$ cat src/rtl/hdb3_tx_sequencer.sv
// hdb3_tx_sequencer: serialises framed bytes MSB-first into the HDB3 encoder,
// appends flush zeros and drains, and tags which encoder output symbols carry payload.
module hdb3_tx_sequencer #(
  parameter int DATA_W     = 8,
  parameter int PIPE_LAT   = 5,
  parameter int FLUSH_BITS = 4
) (
  input  logic              clk,
  input  logic              reset_n,
  input  logic              enable,
  input  logic [DATA_W-1:0] s_data,
  input  logic              s_valid,
  input  logic              s_last,
  output logic              s_ready,
  output logic              enc_din,
  output logic              tag_valid,
  output logic              tag_last,
  output logic              busy,
  output logic              frame_done,
  output logic              underrun
);
  localparam int CW = $clog2(DATA_W + 1);
  typedef enum logic [2:0] {IDLE, SHIFT, WAIT, FLUSH, DRAIN} state_t;
  state_t                   state_q, state_d;
  logic [DATA_W-1:0]        sh_q, sh_d;
  logic [CW-1:0]            bit_cnt_q, bit_cnt_d;
  logic                     last_flag_q, last_flag_d;
  logic [3:0]               flush_cnt_q, flush_cnt_d, drain_cnt_q, drain_cnt_d;
  logic                     enc_din_q, enc_din_d, frame_done_q, frame_done_d, underrun_q, underrun_d;
  logic [1:0]               tag_q, tag_d;
  logic [PIPE_LAT-1:0][1:0] pipe_q, pipe_d;
  logic                     xfer;
  assign s_ready = reset_n && enable && (state_q == IDLE || state_q == WAIT ||
                   (state_q == SHIFT && bit_cnt_q == '0 && !last_flag_q));
  assign xfer       = s_valid && s_ready;
  assign enc_din    = enc_din_q;
  assign tag_valid  = pipe_q[PIPE_LAT-1][1];
  assign tag_last   = pipe_q[PIPE_LAT-1][0];
  assign busy       = state_q != IDLE;
  assign frame_done = frame_done_q;
  assign underrun   = underrun_q;
  always_comb begin
    state_d      = state_q;
    sh_d         = sh_q;
    bit_cnt_d    = bit_cnt_q;
    last_flag_d  = last_flag_q;
    flush_cnt_d  = flush_cnt_q;
    drain_cnt_d  = drain_cnt_q;
    enc_din_d    = 1'b0;
    tag_d        = 2'b00;
    frame_done_d = 1'b0;
    underrun_d   = 1'b0;
    pipe_d       = pipe_q << 2;
    pipe_d[0]    = tag_q;
    case (state_q)
      IDLE, WAIT: ;
      SHIFT: begin
        enc_din_d = sh_q[DATA_W-1];
        tag_d     = {1'b1, last_flag_q && bit_cnt_q == '0};
        sh_d      = sh_q << 1;
        bit_cnt_d = bit_cnt_q - 1'b1;
        if (bit_cnt_q == '0 && last_flag_q) begin
          state_d     = FLUSH;
          flush_cnt_d = 4'(FLUSH_BITS - 1);
        end else if (bit_cnt_q == '0 && !xfer) begin
          state_d    = WAIT;
          underrun_d = 1'b1;
        end
      end
      FLUSH: begin
        flush_cnt_d = flush_cnt_q - 1'b1;
        if (flush_cnt_q == '0) begin
          state_d     = DRAIN;
          drain_cnt_d = 4'(PIPE_LAT - 1);
        end
      end
      DRAIN: begin
        drain_cnt_d = drain_cnt_q - 1'b1;
        if (drain_cnt_q == '0) begin
          state_d      = IDLE;
          frame_done_d = 1'b1;
        end
      end
      default: state_d = IDLE;
    endcase
    // s_ready already restricts acceptance to IDLE, WAIT and the final SHIFT bit
    if (xfer) begin
      state_d     = SHIFT;
      sh_d        = s_data;
      bit_cnt_d   = CW'(DATA_W - 1);
      last_flag_d = s_last;
    end
  end
  always_ff @(posedge clk or negedge reset_n) begin
    if (!reset_n) begin
      state_q      <= IDLE;
      sh_q         <= '0;
      bit_cnt_q    <= '0;
      last_flag_q  <= 1'b0;
      flush_cnt_q  <= '0;
      drain_cnt_q  <= '0;
      enc_din_q    <= 1'b0;
      tag_q        <= 2'b00;
      pipe_q       <= '0;
      frame_done_q <= 1'b0;
      underrun_q   <= 1'b0;
    end else begin
      state_q      <= state_d;
      sh_q         <= sh_d;
      bit_cnt_q    <= bit_cnt_d;
      last_flag_q  <= last_flag_d;
      flush_cnt_q  <= flush_cnt_d;
      drain_cnt_q  <= drain_cnt_d;
      enc_din_q    <= enc_din_d;
      tag_q        <= tag_d;
      pipe_q       <= pipe_d;
      frame_done_q <= frame_done_d;
      underrun_q   <= underrun_d;
    end
  end
endmodule

$ cat config.mk
export PLATFORM = asap7
export DESIGN_NAME = hdb3_tx_sequencer
export DESIGN_NICKNAME = d
export VERILOG_FILES = /design/src/rtl/hdb3_tx_sequencer.sv
export SDC_FILE = /design/constraint.sdc
export NUM_CORES = 1
export LEC_CHECK = 0
export BUFFER_PORTS_ARGS = -buffer_cell BUFx2_ASAP7_75t_R
export CAP_MARGIN = 25
export CORE_UTILIZATION = 50
export CORNER = BC
export DETAILED_ROUTE_END_ITERATION = 7
export PLACE_DENSITY = 0.78
export SETUP_SLACK_MARGIN = 40.0
export SKIP_CTS_REPAIR_TIMING = 1
export SLEW_MARGIN = 20
export SYNTH_ARGS = -nofsm -noshare
export SYNTH_HDL_FRONTEND = slang
export SYNTH_SLANG_ARGS = --single-unit
$ cat constraint.sdc
# times in ps, capacitances in fF
create_clock -name clk -period 170 [get_ports clk]
set_clock_uncertainty 20 [all_clocks]
set_input_delay 25.5 -clock clk [delete_from_list [all_inputs] [get_ports clk]]
set_output_delay 25.5 -clock clk [all_outputs]
set_load 1 [all_outputs]
==> out/results.txt, run 1 <==
Global-route wire length before repair: 765 µm
# fillers: 246
DIE AREA: 87.3 µm²
CP endpoint kind: output port
Final HPWL DP: 344 µm
I/O pin cnt: 20
Max Transition Viols Final: 0
Setup Viol. Count Final: 30
GPL Wtd Cong: 0.516
Clock transition at path regs: 26 ps
CTS tree: built
Vias in the first global route: 1755
Most common cell in the netlist: DFFASRHQNx1
Clock buffer count from CTS: 5
Wl on M2: 175 µm
Clock latency on the worst-skew pair: 38 ps
Setup_tns: -795 ps
CP Launch Type: register
Via count: 1974
Post-synthesis async set-or-reset flop share: 1.00
M3 wire length: 273 µm
Internal reg-to-reg setup slack: -38 ps
Residual DRC count: 0
Unique cell type count in the Yosys netlist: 26
Synthesis-to-finish area growth: 40.9%
DRT Wirelength: 500 µm
Worst hold path class: in -> async
Sequential element share of the synthesized area: 0.548
WL M4: 40 µm
Fin. Hold Viols: 6
Yosys top cell by area: DFFASRHQNx1
Layout Cells excl Fill: 336
PortBufs: 19
Status: finished, violations left
CP Max Fanout: 4
Violated checks: hold timing, setup timing
Crit path from: bit_cnt_q[0]
Share of layout cells above drive strength 1: 0.433
Fin crit share: 1.29
Max Cap Viol: 0
Initial DRC count: 14
CTS H-tree depth: 2
Setup ws final: -49.1 ps
Unrepaired setup endpoints after global routing: yes
Ranking of synthesized cells by area: DFFASRHQNx1 (55%), AOI21x1 (5.2%), AND4x1 (4.5%), OA211x2 (4.3%), INVx1 (4.2%)
Synth Register Bits: 39
Clock sinks: 39
Worst-margin pin slew: 101 ps
Max Fclk: 4560 MHz
Die width: 9.34 µm
R2r worst-path depth: 7
Vias per cell: 5.88
Avg Cell Area, Syn: 0.156 µm²
Largest net degree at the start of global routing: 40
Chip height: 9.34 µm
Post-Synthesis Cells: 173
Ys flop type: DFFASRHQNx1
CP endpoint: s_ready
Avg WL per Cell: 1.49 µm
Final Critical Period: 219 ps
Placed Instances: 306
Core Box Area: 51.2 µm²
CP required: 125 ps
Hold slack: -5.97 ps
Critical path arrival: 174 ps
Worst VDD drop: 9.19 mV
Remaining antenna violation count after routing: 0
Leak: 21.0 nW
Synth top area share: 0.548
Netlist area before placement: 27.0 µm²
Total congestion overflow: 0
CTS max path bufs: 2
Total track usage: 0.0686
CTS root buffer: BUFx2
Rel. slew slack: 0.683
Nets: 297
Crit Reg-Reg Startpoint: bit_cnt_q[0]
Initial Util: 0.527
DR pass1 iterations: 3
Final antenna diode count: 0
Most frequent cells after synthesis: DFFASRHQNx1 (39), INVx1 (26), AND4x1 (12), AO21x1 (12), AOI21x1 (12)
Cell Pwr Density: 43400 nW/µm²
Crit path kind: reg -> out
YS warnings: 1
R2R Path End: last_flag_q
Cell row count: 26
-- metrics by stage --
step	utilization	setup WS, ps	instance area (µm²)	hold slack [ps]	power [mW]
floorplan	-	-23.1	29.0	-11.4	1.15
global placement	0.666	-19.3	34.1	10.9	1.35
detailed placement	0.666	-20.7	34.1	11.2	1.36
CTS	0.681	-64.3	34.9	-24.8	1.57
global route	0.742	-53.6	38.0	-4.05	1.70
finish	0.742	-49.1	38.0	-5.97	1.65
-- cells by family (layout without fill, tap and decap cells) --
group | after synthesis | count (layout) | share of synthesized area
compound gates | 47 | 47 | 0.193
flops | 39 | 39 | 0.548
buf+inv | 37 | 110 | 0.0752
other cells | 1 | 39 | 0.00162
xor+xnor | 4 | 4 | 0.0238
simple gates | 45 | 45 | 0.158
-- area by class of cell --
type                            count  area, µm²  share of cell area
Inverter                           27       1.30              0.0342
Timing Repair Buffer               76       7.01               0.185
Clock buffer                        7      0.773              0.0203
Sequential cell                    39       14.8               0.389
Multi-Input combinational cell     96       10.9               0.287
Tap cell                           52       1.52              0.0399
Tie cell                           39       1.71              0.0449
-- cells in the final DEF, fill, tap and decap left out, drive strengths merged --
| cell | count |
|---|---|
| AND2 | 7 |
| NAND2 | 6 |
| XNOR2 | 1 |
| AOI211 | 1 |
| AOI21 | 12 |
| OA21 | 3 |
| AND3 | 7 |
| OR2 | 1 |
| AND5 | 4 |
| XOR2 | 3 |
| INV | 27 |
| NOR2 | 4 |
| AO21 | 14 |
| OAI21 | 6 |
| OR3 | 2 |
| AND4 | 12 |
| AOI221 | 1 |
| DFFASRHQN | 39 |
| OA211 | 10 |
| OR4 | 2 |
| BUF | 83 |
| TIEHI | 39 |
-- flip-flops by register name (all words and copies together) (netlist names), 2 cells and up --
register     flops
bit_cnt_q        4
drain_cnt_q      4
flush_cnt_q      4
pipe_d           8
sh_q             8
state_q          3
tag_q            2
-- power breakdown --
part / total, mW / switching, mW / internal (mW)
Sequential: 0.581 / 0.0800 / 0.501
Clock: 0.215 / 0.109 / 0.106
Combinational: 0.853 / 0.391 / 0.463
Total: 1.65 / 0.580 / 1.07
-- how the worst min path moves through the flow --
stage              endpoint  slack, ps  cells past startpoint
6_report            sh_q[6]         -6                      3
4_1_cts         last_flag_q        -25                      3
5_1_grt             enc_din         -4                      3
3_5_place_dp      pipe_d[3]         11                      1
2_1_floorplan  bit_cnt_q[0]        -11                      0
3_3_place_gp      tag_valid         11                      1
-- worst max-delay path, stage by stage, from the launching register on --
cell and delay [ps]:
DFFASRHQNx1 46, AND4x1 28, AND5x2 27, OA211x2 21, BUFx3 12
-- layer usage --
metal  part of all wire  track usage  up-vias
M7                    0            0        -
M6                    0            0        0
M5                0.020       0.0220        0
M4                0.080       0.0234        8
M3                 0.55        0.141       92
M2                 0.35        0.148     1103
M1                    -            -      771
Power figures use the tool's default switching activity.
==> run 2, diff against run 1 <==
--- a/config.mk
+++ b/config.mk
@@ -7,13 +7,13 @@
 export LEC_CHECK = 0
 export BUFFER_PORTS_ARGS = -buffer_cell BUFx2_ASAP7_75t_R
 export CAP_MARGIN = 25
-export CORE_UTILIZATION = 50
+export CORE_UTILIZATION = 45
 export CORNER = BC
 export DETAILED_ROUTE_END_ITERATION = 7
-export PLACE_DENSITY = 0.78
+export PLACE_DENSITY = 0.72
 export SETUP_SLACK_MARGIN = 40.0
 export SKIP_CTS_REPAIR_TIMING = 1
-export SLEW_MARGIN = 20
+export SLEW_MARGIN = 25
 export SYNTH_ARGS = -nofsm -noshare
 export SYNTH_HDL_FRONTEND = slang
 export SYNTH_SLANG_ARGS = --single-unit
==> out/results.txt, run 2 (synthesized netlist as in run 1, its figures left out) <==
Commonest non-fill, non-tap cell in the layout: BUFx3
Initial DRC count: 47
DRT Wirelength: 486 µm
CTS max path bufs: 2
Global-route wire length before repair: 763 µm
Multi-input gate area: 11.0 µm²
CP endpoint: s_ready
Post-layout util: 0.661
Nets: 299
Cell Pwr Density: 44200 nW/µm²
Fin crit share: 1.34
Vias per cell: 5.80
DR pass1 iterations: 2
Clock latency on the worst-skew pair: 39 ps
Synthesis-to-finish area growth: 42.1%
Critical path arrival: 181 ps
Max Transition Viols Final: 0
Crit Reg-Reg Startpoint: bit_cnt_q[3]
Leak: 21.1 nW
Crit path from: bit_cnt_q[3]
Fin. Hold Viols: 0
Internal reg-to-reg setup slack: -39 ps
Status: finished, violations left
Critical path's top delay family: simple AND/OR/NAND/NOR gates
R2r worst-path depth: 7
Setup Viol. Count Final: 30
Clock sinks: 39
GPL Wtd Cong: 0.535
PortBufs: 19
Final Critical Period: 227 ps
# fillers: 297
Initial Util: 0.465
I/O pin cnt: 20
Avg WL per Cell: 1.42 µm
Commonest cells after routing, fill and taps aside: BUFx3 (42), DFFASRHQNx1 (39), TIEHIx1 (39)
Total power: 1.70 mW
Final HPWL DP: 333 µm
Via count: 1990
Total track usage: 0.0605
Max Fclk: 4410 MHz
Violated checks: setup timing
Critical Path Stages: 4
Unrepaired setup endpoints after global routing: yes
Max Cap Viol: 0
Crit-path max cell delay: 46 ps
Vias in the first global route: 1711
Clock buffer count from CTS: 5
Slowest CP cell: DFFASRHQNx1
Worst hold path class: in -> async
R2R Path End: sh_q[7]
CP required: 125 ps
CP Launch Type: register
Clock transition at path regs: 29 ps
Worst-margin pin slew: 85.3 ps
Chip height: 9.74 µm
Setup ws final: -57.0 ps
Hold slack: 1.75 ps
Worst-path cell chain: AND4x1, AND5x2, OA211x2, BUFx3
Crit path kind: reg -> out
Share of layout cells above drive strength 1: 0.446
Residual DRC count: 0
Die width: 9.74 µm
Worst VDD drop: 8.74 mV
Largest net degree at the start of global routing: 40
CTS root buffer: BUFx2
Register area: 14.8 µm²
CTS H-tree depth: 2
Remaining antenna violation count after routing: 0
CTS tree: built
Core Box Area: 58.0 µm²
Buffers & Inverters on Critical Path: 1
CP endpoint kind: output port
Total congestion overflow: 0
Cell row count: 28
DIE AREA: 94.9 µm²
Rel. slew slack: 0.733
CP Max Fanout: 5
Final antenna diode count: 0
## run 2: cell count changes in the layout (fill, tap and decap cells not counted), moves of 2 or more
cell    delta
BUFx3      +4
INVx3      +2
NOR2x1     -2
NOR2x2     +2
## run 2: final cells by class
| type | count | share of cell area |
|---|---|---|
| flip-flops and latches | 39 | 0.386 |
| multi-input cells | 96 | 0.286 |
| repair buffers | 78 | 0.187 |
| tie cells | 39 | 0.0445 |
| well taps | 56 | 0.0426 |
| inverters | 27 | 0.0335 |
| clock buffers | 6 | 0.0156 |
| clock inverters | 2 | 0.00457 |
## run 2: how the worst min path moves through the flow
stage | slack [ps] | cells after the start | endpoint
after floorplan | -11 | 0 | bit_cnt_q[0]
after global placement | 11 | 1 | pipe_d[2]
after detailed placement | 11 | 1 | pipe_d[3]
after CTS | -27 | 3 | last_flag_q
after global routing | 2 | 3 | sh_q[5]
final | 2 | 3 | pipe_d[7]
## run 2: per-layer routing
metal | up-vias | routed length, µm | track usage
M7 | - | 0 | 0
M6 | 0 | 0 | 0
M5 | 0 | 8 | 0.0150
M4 | 12 | 46 | 0.0257
M3 | 110 | 242 | 0.109
M2 | 1092 | 189 | 0.148
M1 | 776 | - | -
## run 2: worst register-to-register path, stage delays in order, from the launching register on
cell and delay, ps:
DFFASRHQNx1 46, AND4x1 30, AND5x2 30, BUFx3 17, BUFx6f 12, BUFx6f 12, OA211x2 18, AO21x2 12
## run 2: per-stage QoR
step	worst slack, ps	setup TNS [ps]	std cells	area, µm²
3_5_place_dp	-28.0	-457	309	34.1
6_report	-57.0	-646	343	38.3
2_1_floorplan	-23.1	-365	211	29.0
5_1_grt	-62.4	-747	343	38.3
4_1_cts	-73.6	-647	317	34.8
3_3_place_gp	-27.6	-438	309	34.1
## run 2: power breakdown
group | switching [mW] | leakage [nW] | internal [mW]
clock | 0.122 | 0.576 | 0.0883
sequential | 0.0821 | 4.48 | 0.501
combinational | 0.399 | 16.0 | 0.502
